### config.mk
export PLATFORM = asap7
export DESIGN_NAME = mul_dot_accumulator
export DESIGN_NICKNAME = d
export VERILOG_FILES = /design/src/rtl/mul_dot_accumulator_pkg.sv /design/src/rtl/mul_dot_result_fifo.sv /design/src/rtl/mul_dot_accumulator.sv
export SDC_FILE = /design/constraint.sdc
export NUM_CORES = 1
export LEC_CHECK = 0
export BUFFER_PORTS_ARGS = -buffer_cell BUFx2_ASAP7_75t_R
export CAP_MARGIN = 20
export CORE_ASPECT_RATIO = 1.5
export CORE_MARGIN = 1.5
export CORE_UTILIZATION = 29
export CORNER = WC
export DETAILED_ROUTE_END_ITERATION = 16
export GPL_ROUTABILITY_DRIVEN = 0
export PLACE_DENSITY = 0.56
export SLEW_MARGIN = 0
export SYNTH_ARGS = -nofsm -noshare
export SYNTH_HDL_FRONTEND = slang
export SYNTH_SLANG_ARGS = --single-unit
### constraint.sdc
# times in ps, capacitances in fF
create_clock -name clk -period 1260 [get_ports clk]
set_input_delay 63 -clock clk [delete_from_list [all_inputs] [get_ports clk]]
set_output_delay 63 -clock clk [all_outputs]
set_load 2 [all_outputs]
### src/rtl/mul_dot_accumulator_pkg.sv
// rtl/mul_dot_accumulator_pkg.sv - shared defaults, state encoding and length helper for the dot-product accumulator
package mul_dot_accumulator_pkg;

    localparam int DEF_IN_W  = 32;
    localparam int DEF_LEN_W = 8;
    localparam int DEF_ACC_W = 40;
    localparam int DEF_DEPTH = 2;

    typedef enum logic [0:0] {
        IDLE  = 1'b0,
        ACCUM = 1'b1
    } state_t;

    // A programmed length of 0 stands for the largest vector, 2^len_w products.
    function automatic int unsigned eff_len(input int unsigned len_val, input int unsigned len_w);
        return (len_val == 0) ? (32'd1 << len_w) : len_val;
    endfunction

endpackage

### src/rtl/mul_dot_result_fifo.sv
// rtl/mul_dot_result_fifo.sv - small synchronous result FIFO with simultaneous push/pop when full
module mul_dot_result_fifo #(
    parameter int DEPTH = 2,
    parameter int ACC_W = 40
) (
    input  logic             clk,
    input  logic             rst,
    input  logic             clear,
    input  logic             push,
    input  logic [ACC_W-1:0] push_data,
    input  logic             pop,
    output logic             full,
    output logic             empty,
    output logic [ACC_W-1:0] head_data
);

    localparam int PTR_W = (DEPTH > 1) ? $clog2(DEPTH) : 1;
    localparam int CNT_W = $clog2(DEPTH + 1);
    localparam logic [PTR_W-1:0] LAST_IDX = PTR_W'(DEPTH - 1);
    localparam logic [CNT_W-1:0] FULL_CNT = CNT_W'(DEPTH);
    localparam logic [CNT_W-1:0] CNT_ONE  = CNT_W'(1);

    logic [ACC_W-1:0] mem [DEPTH];
    logic [PTR_W-1:0] rd_ptr;
    logic [PTR_W-1:0] wr_ptr;
    logic [CNT_W-1:0] count;
    logic [ACC_W-1:0] last_q;
    logic             do_pop;
    logic             do_push;

    function automatic logic [PTR_W-1:0] next_ptr(input logic [PTR_W-1:0] p);
        return (p == LAST_IDX) ? '0 : p + PTR_W'(1);
    endfunction

    assign empty   = (count == '0);
    assign full    = (count == FULL_CNT);
    assign do_pop  = pop && !empty;
    // A pop in the same cycle frees the slot, so a push into a full FIFO still lands.
    assign do_push = push && (!full || do_pop);

    // When empty the output keeps showing the most recently popped entry.
    assign head_data = empty ? last_q : mem[rd_ptr];

    // Storage array; pointers are reset, contents need not be.
    always_ff @(posedge clk) begin
        if (do_push && !clear) begin
            mem[wr_ptr] <= push_data;
        end
    end

    // Pointer, occupancy and last-popped bookkeeping.
    always_ff @(posedge clk or posedge rst) begin
        if (rst) begin
            rd_ptr <= '0;
            wr_ptr <= '0;
            count  <= '0;
            last_q <= '0;
        end else if (clear) begin
            rd_ptr <= '0;
            wr_ptr <= '0;
            count  <= '0;
            last_q <= '0;
        end else begin
            if (do_push) begin
                wr_ptr <= next_ptr(wr_ptr);
            end
            if (do_pop) begin
                rd_ptr <= next_ptr(rd_ptr);
                last_q <= mem[rd_ptr];
            end
            case ({do_push, do_pop})
                2'b10:   count <= count + CNT_ONE;
                2'b01:   count <= count - CNT_ONE;
                default: count <= count;
            endcase
        end
    end

endmodule

### src/rtl/mul_dot_accumulator.sv
// rtl/mul_dot_accumulator.sv - sums a programmable number of multiplier products into buffered dot-product results
module mul_dot_accumulator
    import mul_dot_accumulator_pkg::*;
#(
    parameter int IN_W  = DEF_IN_W,
    parameter int LEN_W = DEF_LEN_W,
    parameter int ACC_W = DEF_ACC_W,
    parameter int DEPTH = DEF_DEPTH
) (
    input  logic             clk,
    input  logic             rst,
    input  logic             in_valid,
    input  logic [IN_W-1:0]  in_data,
    input  logic [LEN_W-1:0] len,
    input  logic             clear,
    output logic             out_valid,
    input  logic             out_ready,
    output logic [ACC_W-1:0] out_data,
    output logic             busy,
    output logic             drop_sticky
);

    localparam logic [LEN_W:0] CNT_ONE = (LEN_W + 1)'(1);

    state_t           state;
    logic [ACC_W-1:0] acc;
    logic [LEN_W:0]   cnt;
    logic [LEN_W:0]   len_q;
    logic [LEN_W:0]   len_eff;
    logic [LEN_W:0]   cnt_inc;
    logic [ACC_W-1:0] sum;
    logic [ACC_W-1:0] result;
    logic             complete;
    logic             push;
    logic             pop;
    logic             fifo_full;
    logic             fifo_empty;
    logic [ACC_W-1:0] fifo_head;

    // Decide whether this cycle's product finishes a vector and what the finished sum is.
    always_comb begin
        len_eff  = (LEN_W + 1)'(eff_len(32'(len), LEN_W));
        cnt_inc  = cnt + CNT_ONE;
        sum      = acc + ACC_W'(in_data);
        complete = 1'b0;
        result   = '0;
        if (in_valid) begin
            case (state)
                IDLE: begin
                    complete = (len_eff == CNT_ONE);
                    result   = ACC_W'(in_data);
                end
                ACCUM: begin
                    complete = (cnt_inc == len_q);
                    result   = sum;
                end
                default: begin
                    complete = 1'b0;
                    result   = '0;
                end
            endcase
        end
    end

    // Clear wins over both the incoming product and the consumer handshake.
    assign push = complete && !clear;
    assign pop  = out_valid && out_ready && !clear;

    // Accumulation state machine; length is latched only on a vector's first product.
    always_ff @(posedge clk or posedge rst) begin
        if (rst) begin
            state <= IDLE;
            acc   <= '0;
            cnt   <= '0;
            len_q <= '0;
        end else if (clear) begin
            state <= IDLE;
            acc   <= '0;
            cnt   <= '0;
            len_q <= '0;
        end else if (in_valid) begin
            case (state)
                IDLE: begin
                    len_q <= len_eff;
                    acc   <= ACC_W'(in_data);
                    cnt   <= CNT_ONE;
                    state <= (len_eff == CNT_ONE) ? IDLE : ACCUM;
                end
                ACCUM: begin
                    acc <= sum;
                    cnt <= cnt_inc;
                    if (cnt_inc == len_q) begin
                        state <= IDLE;
                    end
                end
                default: state <= IDLE;
            endcase
        end
    end

    // Remember that a finished result found no room; only reset or clear forget it.
    always_ff @(posedge clk or posedge rst) begin
        if (rst) begin
            drop_sticky <= 1'b0;
        end else if (clear) begin
            drop_sticky <= 1'b0;
        end else if (push && fifo_full && !pop) begin
            drop_sticky <= 1'b1;
        end
    end

    mul_dot_result_fifo #(
        .DEPTH (DEPTH),
        .ACC_W (ACC_W)
    ) u_fifo (
        .clk       (clk),
        .rst       (rst),
        .clear     (clear),
        .push      (push),
        .push_data (result),
        .pop       (pop),
        .full      (fifo_full),
        .empty     (fifo_empty),
        .head_data (fifo_head)
    );

    assign out_valid = !fifo_empty;
    assign out_data  = fifo_head;
    assign busy      = (state == ACCUM);

endmodule

# [After elaboration in Yosys (flattened, before gate mapping)]
# Memory sizes are Yosys's and may differ from the RTL's.
# Index checks and enable logic that the tools add are counted.
[op_classes] mux=33 add_sub_neg=6 reduce_logical=21 n_bitwise=1 eq_ne=6
[op_table] op="40-bit 2-to-1 mux" count=6
[op_table] op="40-bit one-hot mux with 2 select lines" count=1
[op_table] op="9-bit 2-to-1 mux" count=6
[op_table] op="40-bit by 32-bit adder with 40-bit output" count=1
[op_table] op="9-bit one-hot mux with 2 select lines" count=1
[op_table] op="1-bit 2-to-1 mux" count=15
[op_table] op="9-bit by 1-bit adder with 9-bit output (second input constant)" count=1
[op_table] op="9-bit by 1-bit == test with 1-bit output (second input constant)" count=1
[op_table] op="9-bit == test" count=1
[op_table] op="1-bit logical AND" count=8
[op_table] op="8-bit zero test" count=1
[op_table] op="2-bit nonzero test" count=4
[op_table] op="2-bit == test (second input constant)" count=2
[op_table] op="1-bit zero test" count=4
[op_table] op="1-bit one-hot mux with 2 select lines" count=2
[op_table] op="2-bit one-hot mux with 2 select lines" count=1
[op_table] op="3-bit nonzero test" count=1
[op_table] op="1-bit adder (second input constant)" count=2
[op_table] op="2-bit by 1-bit adder with 2-bit output (second input constant)" count=1
[op_table] op="2-bit by 1-bit == test with 1-bit output (second input constant)" count=1
[op_table] op="2-bit zero test" count=1
[op_table] op="2-bit 2-to-1 mux" count=1
[op_table] op="2-bit != test (second input constant)" count=1
[op_table] op="2-bit AND reduction" count=1
[op_table] op="3 further kinds" count=3
[word_totals] register_bits=104 ramBits=80 memories=1 elab_cells=77 inputBits=45
[mem_list] memory="u_fifo.mem" depth=2 width=40 read_ports=1 rd_clocked_by_memory_dff=0 write_ports=1 line_no="mul_dot_result_fifo.sv:23" source="logic [ACC_W-1:0] mem [DEPTH];"

# [Logic depth before layout (Yosys ltp)]
# Gate-level depths: netlist of run 1.
[logic_depth] word_depth=10 depth_mapped=15 mapped_depth_nobuf=14

# [Modules after synthesis]
# A second synthesis of run 1 with hierarchy kept.
[unflattened] hier_cells=1537 hier_area_um2=189.963
[modules_own_cells] mod="mul_dot_accumulator" n_inst=1 cells_per_inst=803 area_each_um2=97.963
[modules_own_cells] mod="mul_dot_result_fifo" n_inst=1 cells_per_inst=734 area_each_um2=92.000

# [Worst setup path before layout of run 1]
# Ideal clock, no wire load.
[synth_path] path_type="reg2reg" from="register acc[0]" to="register acc[28]" path_buffers=1 stages_incl_launch_ff=15 t_arrival_ps=693.4 path_slack_ps=555.5 cell_sequence="DFFASRHQNx1 > NOR2x1 > FAx1 > INVx1 > MAJx2 > MAJx2 > AO211x2 > AO211x2 > AO221x1 > AO221x1 > XNOR2x2 > AND2x2 > XNOR2x2 > OA211x2 > BUFx2"
[synth_between] elab_chain_len=4
[synth_lines] element="start, declared" line_no="mul_dot_accumulator.sv:26" source="logic [ACC_W-1:0] acc;"
[synth_lines] element="start signal, assigned" line_no="mul_dot_accumulator.sv:85" source="acc <= ACC_W'(in_data);"
[synth_lines] element="start signal, assigned" line_no="mul_dot_accumulator.sv:90" source="acc <= sum;"
[synth_lines] element="40-bit by 32-bit adder with 40-bit output" line_no="mul_dot_accumulator.sv:44" source="sum = acc + ACC_W'(in_data);"
[synth_lines] element="40-bit one-hot mux with 2 select lines" line_no="mul_dot_accumulator.sv:82" source="case (state)"
[synth_lines] element="40-bit 2-to-1 mux" line_no="mul_dot_accumulator.sv:81" source="end else if (in_valid) begin"
[synth_lines] element="40-bit 2-to-1 mux" line_no="mul_dot_accumulator.sv:76" source="end else if (clear) begin"
# Every way passes these cells. The select of a mux whose other input is x is not followed.
# A chain may end at the register's enable or synchronous reset.

# [Worst setup path in the final report of run 1]
[layout_path] from="register cnt[0]" to="memory u_fifo.mem[1][10]"
[layout_between] elab_chain_len=9
[layout_lines] element="start, declared" line_no="mul_dot_accumulator.sv:27" source="logic [LEN_W:0] cnt;"
[layout_lines] element="start signal, assigned" line_no="mul_dot_accumulator.sv:91" source="cnt <= cnt_inc;"
[layout_lines] element="9-bit by 1-bit adder with 9-bit output" line_no="mul_dot_accumulator.sv:43" source="cnt_inc = cnt + CNT_ONE;"
[layout_lines] element="9-bit == test" line_no="mul_dot_accumulator.sv:54" source="complete = (cnt_inc == len_q);"
[layout_lines] element="1-bit one-hot mux with 2 select lines" line_no="mul_dot_accumulator.sv:48" source="case (state)"
[layout_lines] element="1-bit 2-to-1 mux" line_no="mul_dot_accumulator.sv:47" source="if (in_valid) begin"
[layout_lines] element="1-bit logical AND" line_no="mul_dot_accumulator.sv:66" source="assign push = complete && !clear;"
[layout_lines] element="1-bit logical AND" line_no="mul_dot_result_fifo.sv:39" source="assign do_push = push && (!full || do_pop);"
[layout_lines] element="1-bit logical AND" line_no="mul_dot_result_fifo.sv:46" source="if (do_push && !clear) begin"
[layout_lines] element="1-bit 2-to-1 mux" line_no="mul_dot_result_fifo.sv:46"
[layout_lines] element="1-bit 2-to-1 mux (implied by the code)" line_no="mul_dot_result_fifo.sv:47" source="mem[wr_ptr] <= push_data;"
[layout_lines] element="end, declared" line_no="mul_dot_result_fifo.sv:23"
# Every way passes these cells.

==> results of run 1 <==
[logic make-up after synthesis]
group,after synthesis,synth area share
flops,184,0.354
fa+ha+maj,12,0.00929
xor+xnor,91,0.0825
buf+inv,176,0.0675
compound gates,426,0.274
other cells,1,0.000247
simple gates,420,0.213
[cell type report]
type / count / area, um^2 / share of cell area
flip-flops and latches: 184 / 62.8 / 0.319
multi-input cells: 949 / 103 / 0.521
clock buffers: 20 / 6.30 / 0.0320
tie cells: 104 / 4.55 / 0.0231
clock inverters: 12 / 2.27 / 0.0116
inverters: 83 / 3.75 / 0.0190
well taps: 222 / 6.47 / 0.0329
repair buffers: 110 / 8.16 / 0.0415
[cells in the final DEF, fill, tap and decap left out, drive strengths merged, types with 5 or more instances in the layout]
cell type / count
AND2: 122
AND3: 27
AND4: 8
AO21: 172
AO211: 6
AO22: 12
AO221: 6
AO31: 6
AO32: 16
AOI21: 18
BUF: 130
CKINVDC: 5
DFFASRHQN: 104
DFFHQN: 80
INV: 90
MAJ: 11
NAND2: 55
NOR2: 110
OA21: 40
OA211: 31
OAI21: 63
OAI22: 45
OR2: 58
OR3: 25
OR4: 9
TIEHI: 104
XNOR2: 84
XOR2: 7
[worst reg2reg max path, delay by kind of cell (launching register included)]
family / cells / stage delay [ps]
AOI/OAI and AO/OA: 1 / 43
xor gates and xnor gates: 1 / 35
buffers and inverters: 1 / 118
and+or+nand+nor: 9 / 546
DFF: 1 / 131
[state kept, by name (all words and copies together) (netlist names)]
name,flops
u_fifo.mem,80
acc,40
u_fifo.last_q,40
cnt,9
len_q,9
u_fifo.count,2
busy,1
drop_sticky,1
u_fifo.rd_ptr,1
u_fifo.wr_ptr,1
[synth_stat cells (16+ instances only)]
cell type / instances
OA21x2: 40
XNOR2x2: 83
BUFx2: 78
OR3x1: 24
NAND2x1: 54
AO21x1: 132
AO32x1: 16
NOR2x1: 107
AND2x2: 122
AND3x1: 26
AOI21x1: 18
OAI21x1: 63
AO21x2: 40
DFFHQNx1: 80
INVx1: 83
OA211x2: 31
OAI22x1: 45
DFFASRHQNx1: 104
OR2x2: 58
[through the flow]
| step | setup WS [ps] | utilization | power (mW) | instances | hold WS, ps |
|---|---|---|---|---|---|
| floorplan | 555 | - | 0.232 | 1413 | 77.8 |
| global placement | 392 | 0.311 | 0.245 | 1643 | 81.4 |
| detailed placement | 383 | 0.311 | 0.245 | 1643 | 82.6 |
| CTS | 376 | 0.326 | 0.397 | 1684 | 1.20 |
| global route | 345 | 0.326 | 0.407 | 1684 | 0.622 |
| finish | 377 | 0.326 | 0.394 | 1684 | 4.53 |
[report_power, final]
| group | internal (mW) | switching (mW) | total (mW) |
|---|---|---|---|
| combinational | 0.0549 | 0.0489 | 0.105 |
| clock | 0.0895 | 0.0617 | 0.151 |
| sequential | 0.126 | 0.0104 | 0.137 |
| total | 0.271 | 0.121 | 0.394 |
[metal layers]
metal  share of wire  global-route usage  wire length, um
M2              0.41               0.142             1620
M3              0.50               0.126             1980
M4             0.074              0.0192              295
M5             0.024              0.0150               96
M6                 0                   0                0
M7                 0                   0                0
[how the worst max path moves through the flow]
| stage | from | to | slack (ps) | depth (start not counted) |
|---|---|---|---|---|
| 2_1_floorplan | acc[0]$_DFFE_PP0P_ | acc[28]$_DFFE_PP0P_ | 555 | 14 |
| 3_5_place_dp | cnt[0]$_DFFE_PP0P_ | u_fifo.mem[1][1]$_DFFE_PP_ | 383 | 12 |
| 5_1_grt | cnt[0]$_DFFE_PP0P_ | u_fifo.mem[1][14]$_DFFE_PP_ | 345 | 12 |
| 4_1_cts | cnt[0]$_DFFE_PP0P_ | u_fifo.mem[1][14]$_DFFE_PP_ | 376 | 12 |
| 3_3_place_gp | cnt[0]$_DFFE_PP0P_ | u_fifo.mem[1][14]$_DFFE_PP_ | 392 | 12 |
| 6_report | cnt[0]$_DFFE_PP0P_ | u_fifo.mem[1][10]$_DFFE_PP_ | 377 | 12 |
==> flow_summary.json, run 1 <==
{
  "status": "finished, final reports clean",
  "layout.nets": 1495,
  "first_pass_iters": 4,
  "num-fill-cells": 2746,
  "critPathMaxStageDelay_ps": 131,
  "whs_path_depth": 2,
  "hold_viol": 0,
  "ys_seq_area_frac": 0.354,
  "dieWidth_um": 23.2,
  "syn_avg_cell_area_um2": 0.135,
  "tns_ps": 0,
  "reg2reg_to": "u_fifo.mem[1][10]$_DFFE_PP_",
  "grt_overflow": 0,
  "area_delta_synth_final_pct": 11.0,
  "maxCapViolCount": 0,
  "cts_setup_buffers": 0,
  "antenna_left": 0,
  "p_leak_nw": 2350,
  "grt_pass1_vias": 10800,
  "grtUsageTotal": 0.0620,
  "initial_core_util": 0.294,
  "fin_crit_sh": 0.700,
  "worstReg2RegStart": "cnt[0]$_DFFE_PP0P_",
  "fin_skew_ps": 10.9,
  "finalSetupViolations": 0,
  "slew_headroom": 0.220,
  "core_area_um2": 604,
  "placed_area_um2": 188,
  "syn_inst": 1310,
  "r2r_setup_slack_ps": 377,
  "hold_start": "clear",
  "drc": 0,
  "htreeDepth": 4,
  "hold-path-endpoint": "acc[13]$_DFFE_PP0P_",
  "pin_count": 88,
  "p_per_area_nw_per_um2": 2000,
  "hold_class": "in2reg",
  "cp-end-kind": "flop",
  "slew_violations": 0,
  "clock_sinks": 184,
  "diodes": 0,
  "clock-root-buffer": "BUFx8",
  "clk_latency_ps": 117,
  "grt_pass1_wl_um": 6090,
  "yosysTopAreaCellShare": 0.222,
  "arrival_ps": 986,
  "routed_via_density": 7.06,
  "wirelength_um": 3990,
  "worstPathMaxFanout": 29,
  "hold_buffers": 9,
  "critPathTopFamily": "simple AND/OR/NAND/NOR gates",
  "async_flop_share": 0.565,
  "cts_tree": "built",
  "clk_pin_slew_ps": 22,
  "tightest_slew_ps": 250,
  "grt_max_degree": 55,
  "yosys.area.top_type": "DFFASRHQNx1",
  "ys_types": 47,
  "timing.critical_path.mode_cell": "NOR2x2",
  "cp.required_ps": 1364,
  "path_cells": "OR4x1 -> OR3x1 -> NAND2x2 -> XNOR2x1 -> AND4x1 -> AND3x2 -> NOR2x2 -> OR3x2 -> NOR2x2 -> BUFx2 -> NOR2x1 -> AO21x2",
  "ctsResizeCount": 0,
  "die_height_um": 33.3,
  "cts_max_path_buffers": 2,
  "ys_seq_elements": 184,
  "die_area_um2": 772,
  "rr_worst_depth": 12,
  "postLayoutCellArea_um2": 197,
  "numCtsBuffers": 17,
  "wire_per_inst_um": 2.37,
  "yosysWarnings": 1,
  "critPathKind": "reg2reg",
  "num_rows": 111,
  "port_buffers": 87,
  "synth_flop_cell": "DFFASRHQNx1",
  "num_vias": 11900,
  "synthesis.area_um2": 177,
  "min_period_ps": 883,
  "cp_slowest_cell": "DFFASRHQNx1",
  "drive_above_1_share": 0.386,
  "crit_path_start_kind": "flop",
  "drt_iter0_markers": 177,
  "ir_drop_uv": 1060,
  "maxClockFrequency_mhz": 1130,
  "path_buf_inv": 1,
  "hpwl_um": 3050,
  "synth.area.top_cells": "DFFASRHQNx1 22%, DFFHQNx1 13%, XNOR2x2 7.5%",
  "rsz0062_at_grt": "no"
}
(Power assumes the default switching activity.)
==> run 2, diff against run 1 <==
Settings changed: ABC_AREA set to 1, PLACE_DENSITY 0.56 to 0.58.
Clock period 1260 ps to 770 ps, I/O delays scaled along.
==> flow_summary.json, run 2 <==
{
  "status": "finished, final reports clean",
  "fin_skew_ps": 12.8,
  "rr_worst_depth": 14,
  "reg2reg_to": "u_fifo.mem[1][24]$_DFFE_PP_",
  "num-fill-cells": 2972,
  "ys_types": 34,
  "top_register": "u_fifo.mem",
  "grtUsageTotal": 0.0612,
  "cp-end-kind": "flop",
  "crit_path_start_kind": "flop",
  "worstPathMaxFanout": 42,
  "fin_crit_sh": 0.945,
  "async_flop_share": 0.565,
  "crit_cells": 14,
  "critPathMaxStageDelay_ps": 133,
  "largest_reg_flops": 80,
  "tns_ps": 0,
  "holdWs_ps": 6.10,
  "p_int_mw": 0.488,
  "yosysMostFrequentCell": "INVx1",
  "yosysWarnings": 1,
  "final_common_cell": "INVx1",
  "maxClockFrequency_mhz": 1370,
  "p_per_area_nw_per_um2": 3710,
  "clkPwrFrac": 0.307,
  "wirelength_um": 4070,
  "pin_count": 88,
  "pwr-share-comb": 0.401,
  "power.net_switching_mw": 0.285,
  "cp_slowest_cell": "DFFASRHQNx1",
  "critPathTopFamily": "simple AND/OR/NAND/NOR gates",
  "total_power_mw": 0.775,
  "whs_path_depth": 4,
  "clk_latency_ps": 118,
  "layout_setup_ws_ps": 42.2,
  "layout.nets": 1774,
  "ys_seq_area_frac": 0.340,
  "crit_start": "cnt[0]$_DFFE_PP0P_",
  "synth_flop_cell": "DFFASRHQNx1",
  "antenna_left": 0,
  "num_rows": 113,
  "place_ws_ps": 26.2,
  "worstReg2RegStart": "cnt[0]$_DFFE_PP0P_",
  "dieWidth_um": 23.6,
  "diodes": 0,
  "hold_class": "in2reg",
  "htreeDepth": 4,
  "num_vias": 12900,
  "first_pass_iters": 4,
  "timing.critical_path.mode_cell": "NOR2x1",
  "placed_area_um2": 198,
  "grt_pass1_wl_um": 6360,
  "critPathKind": "reg2reg",
  "drt_iter0_markers": 190,
  "rsz0062_at_grt": "no",
  "ir_drop_uv": 1920,
  "mostFrequentLayoutCells": "278 x INVx1, 184 x NAND2x1, 157 x OAI21x1, 146 x BUFx2, 141 x AO21x1",
  "area_delta_synth_final_pct": 13.3,
  "wire_per_inst_um": 2.07,
  "ys_seq_elements": 184,
  "p_sw_frac": 0.367,
  "drc": 0,
  "synth.area.top_cells": "DFFASRHQNx1 21%, DFFHQNx1 13%, OAI21x1 9.9%",
  "hold_viol": 0,
  "routed_via_density": 6.56,
  "initial_core_util": 0.294,
  "seqPwrFrac": 0.291,
  "grt_max_degree": 83,
  "slew_violations": 0,
  "die_height_um": 33.9,
  "critical_path.endpoint": "u_fifo.mem[1][24]$_DFFE_PP_",
  "numCtsBuffers": 17,
  "syn_avg_cell_area_um2": 0.120,
  "core_area_um2": 628,
  "p_leak_nw": 2220,
  "cts_tree": "built",
  "synthTopCellsByCount": "283 x INVx1, 184 x NAND2x1, 157 x OAI21x1",
  "slew_headroom": 0.133,
  "path_buf_inv": 4,
  "postLayoutCellArea_um2": 209,
  "multi_input_area_um2": 103,
  "final-seq-area_um2": 62.8,
  "clock_sinks": 184,
  "reg.largest.list": "u_fifo.mem: 80 flops, acc: 40 flops, u_fifo.last_q: 40 flops",
  "finalSetupViolations": 0,
  "drive_above_1_share": 0.222,
  "yosys.area.top_type": "DFFASRHQNx1",
  "arrival_ps": 816,
  "min_period_ps": 728,
  "cp.required_ps": 858,
  "syn_inst": 1536,
  "grt_overflow": 0,
  "hpwl_um": 3140,
  "path_cells": "BUFx3 -> NOR3x1 -> NAND3x1 -> XOR2x2 -> NOR2x1 -> NOR2x1 -> INVx1 -> NOR3x1 -> AOI21x1 -> NOR2x1 -> BUFx6f -> NAND2x1 -> BUFx6f -> OAI21x1",
  "cts_max_path_buffers": 2,
  "tightest_slew_ps": 277,
  "port_buffers": 87,
  "clk_pin_slew_ps": 20,
  "die_area_um2": 800,
  "synthesis.area_um2": 185,
  "grt_pass1_vias": 12100,
  "yosysTopAreaCellShare": 0.214,
  "maxCapViolCount": 0,
  "clock-root-buffer": "BUFx8",
  "r2r_setup_slack_ps": 42
}
run 2: kinds of logic after synthesis:
logic type / after synthesis / synth area share
flops: 184 / 0.340
simple gates: 411 / 0.206
fa+ha+maj: 3 / 0.00253
buf+inv: 367 / 0.101
xor+xnor: 57 / 0.0495
other cells: 1 / 0.000237
compound gates: 513 / 0.300
run 2: repair_timing:
item,4_1_cts,5_1_grt
endpoints found under the hold margin,119,2
resized for setup,0,2
setup endpoints to repair,0,59
hold buffers,41,2
setup buffers,0,4
run 2: how the worst min path moves through the flow:
stage / end / startpoint / slack (ps)
final: len_q[8]$_DFFE_PP0P_ / len[1] / 6
after global routing: len_q[7]$_DFFE_PP0P_ / len[7] / 2
after CTS: len_q[5]$_DFFE_PP0P_ / len[5] / 1
after detailed placement: len_q[5]$_DFFE_PP0P_ / len[5] / 76
after global placement: len_q[5]$_DFFE_PP0P_ / len[5] / 76
after floorplan: len_q[0]$_DFFE_PP0P_ / len[0] / 48
run 2: metal layers:
layer / routed length [um] / vias up / global-route usage
M4: 232 / 52 / 0.0139
M5: 119 / 0 / 0.0163
M3: 2050 / 417 / 0.128
M7: 0 / - / 0
M1: - / 5206 / -
M2: 1660 / 7234 / 0.139
M6: 0 / 0 / 0
run 2: through the flow:
| stage | cells | utilization |
|---|---|---|
| floorplan | 1639 | - |
| global placement | 1888 | 0.315 |
| detailed placement | 1888 | 0.315 |
| CTS | 1961 | 0.332 |
| global route | 1967 | 0.333 |
| finish | 1967 | 0.333 |
run 2: area by class of cell:
cell class / instances / share of cell area
tie cells: 104 / 0.0218
repair buffers: 154 / 0.0558
multi-input cells: 984 / 0.493
inverters: 283 / 0.0597
flip-flops and latches: 184 / 0.300
clock inverters: 10 / 0.00851
clock buffers: 22 / 0.0297
well taps: 226 / 0.0315
run 2: worst register-to-register path: cells and delay by family, from the launching register on:
family	cells	stage delay (ps)
xor gates and xnor gates	1	70
buffers and inverters	4	190
AOI/OAI and AO/OA	2	67
DFF	1	133
and+or+nand+nor	7	238
run 2: power by group through the flow:
stage	logic (mW)	clock network [mW]	registers, mW
floorplan	0.255	0	0.228
global placement	0.308	0	0.231
detailed placement	0.309	0	0.231
CTS	0.313	0.242	0.226
global route	0.331	0.249	0.227
finish	0.311	0.238	0.226
==> run 3, diff against run 2 <==
Settings changed: PLACE_DENSITY 0.58 to 0.5.
==> flow_summary.json, run 3 (synthesis results as in run 2) <==
{
  "dieWidth_um": 23.6,
  "hold_class": "in2reg",
  "critPathKind": "reg2reg",
  "p_leak_nw": 2230,
  "layout_setup_ws_ps": 59.0,
  "first_pass_iters": 4,
  "fin_crit_sh": 0.923,
  "cts_max_path_buffers": 2,
  "fin_skew_ps": 10.7,
  "min_period_ps": 711,
  "wire_per_inst_um": 2.18,
  "port_buffers": 87,
  "antenna_left": 0,
  "layout.nets": 1777,
  "num_rows": 113,
  "grt_overflow": 0,
  "hold_viol": 0,
  "die_area_um2": 800,
  "maxClockFrequency_mhz": 1410,
  "htreeDepth": 4,
  "clk_pin_slew_ps": 22,
  "grt_max_degree": 83,
  "num_vias": 13100,
  "die_height_um": 33.9,
  "tightest_slew_ps": 269,
  "numCtsBuffers": 17,
  "drive_above_1_share": 0.224,
  "wirelength_um": 4290,
  "mostFrequentLayoutCells": "278 x INVx1, 184 x NAND2x1, 157 x OAI21x1, 144 x BUFx2, 141 x AO21x1",
  "status": "finished, final reports clean",
  "drc": 0,
  "rsz0062_at_grt": "no",
  "tns_ps": 0,
  "total_power_mw": 0.782,
  "worstReg2RegStart": "cnt[0]$_DFFE_PP0P_",
  "largest_reg_flops": 80,
  "cp.required_ps": 858,
  "diodes": 0,
  "maxCapViolCount": 0,
  "r2r_setup_slack_ps": 59,
  "hpwl_um": 3200,
  "grt_pass1_vias": 12300,
  "final_common_cell": "INVx1",
  "clock_sinks": 184,
  "crit_start": "cnt[0]$_DFFE_PP0P_",
  "clock-root-buffer": "BUFx8",
  "slew_headroom": 0.161,
  "final-seq-area_um2": 62.8,
  "reg.largest.list": "u_fifo.mem: 80 flops, acc: 40 flops, u_fifo.last_q: 40 flops",
  "worstPathMaxFanout": 33,
  "top_register": "u_fifo.mem",
  "reg2reg_to": "u_fifo.mem[0][6]$_DFFE_PP_",
  "cts_tree": "built",
  "arrival_ps": 799,
  "area_delta_synth_final_pct": 14.0,
  "ir_drop_uv": 1920,
  "cp-end-kind": "flop",
  "finalSetupViolations": 0,
  "drt_iter0_markers": 164,
  "cts_setup_buffers": 0,
  "grtUsageTotal": 0.0651,
  "routed_via_density": 6.64,
  "place_ws_ps": 66.0,
  "multi_input_area_um2": 103,
  "num-fill-cells": 3105,
  "critical_path.endpoint": "u_fifo.mem[0][6]$_DFFE_PP_",
  "clk_latency_ps": 119,
  "slew_violations": 0,
  "crit_path_start_kind": "flop",
  "grt_pass1_wl_um": 6670,
  "core_area_um2": 628,
  "initial_core_util": 0.294,
  "pin_count": 88,
  "p_per_area_nw_per_um2": 3720,
  "rr_worst_depth": 15
}
run 3: cell type report:
cell class | instances | area share
inverters | 283 | 0.0594
clock buffers | 17 | 0.0252
tie cells | 104 | 0.0216
well taps | 226 | 0.0313
clock inverters | 15 | 0.0176
multi-input cells | 984 | 0.490
flip-flops and latches | 184 | 0.298
repair buffers | 157 | 0.0563
run 3: power by group:
part / leakage (nW) / switching (mW) / internal [mW]
sequential: 440 / 0.00994 / 0.214
combinational: 1630 / 0.180 / 0.133
clock: 154 / 0.113 / 0.130
run 3: worst max-delay path, stage by stage (launching register included):
cell	delay, ps
DFFASRHQNx1	134
BUFx2	57
XOR2x2	56
NOR2x1	25
OAI21x1	25
NOR2x1	22
NAND2x1	29
NOR2x1	24
NAND2x1	23
NOR3x1	23
AOI21x1	37
NOR2x1	53
NAND2x2	32
BUFx5	80
NAND2x1	32
OAI21x1	17
run 3: worst min path at each step:
| stage | start | to | slack, ps | cells after the start |
|---|---|---|---|---|
| after floorplan | len[0] | len_q[0]$_DFFE_PP0P_ | 48 | 1 |
| after global placement | rst | u_fifo.last_q[25]$_DFFE_PP0P_ | 76 | 2 |
| after detailed placement | rst | u_fifo.last_q[21]$_DFFE_PP0P_ | 76 | 2 |
| after CTS | len[4] | len_q[4]$_DFFE_PP0P_ | 0.1 | 4 |
| after global routing | len[7] | len_q[7]$_DFFE_PP0P_ | 2 | 4 |
| final | len[7] | len_q[7]$_DFFE_PP0P_ | 7 | 4 |
run 3: what timing repair did:
item,CTS,global route
hold buffers,46,1
resized for setup,0,0
hold endpoints to repair,98,1
run 3: metal layers:
metal / track usage / wire [um]
M6: 0 / 0
M5: 0.0157 / 89
M4: 0.0136 / 217
M2: 0.152 / 1840
M7: 0 / 0
M3: 0.134 / 2150
run 3: per-stage QoR:
stage | instance area [um^2] | instances | util | hold WS (ps)
2_1_floorplan | 189 | 1639 | - | 47.9
3_3_place_gp | 198 | 1891 | 0.315 | 75.8
3_5_place_dp | 198 | 1891 | 0.315 | 75.7
4_1_cts | 210 | 1969 | 0.335 | 0.121
5_1_grt | 210 | 1970 | 0.335 | 1.68
6_report | 210 | 1970 | 0.335 | 7.25
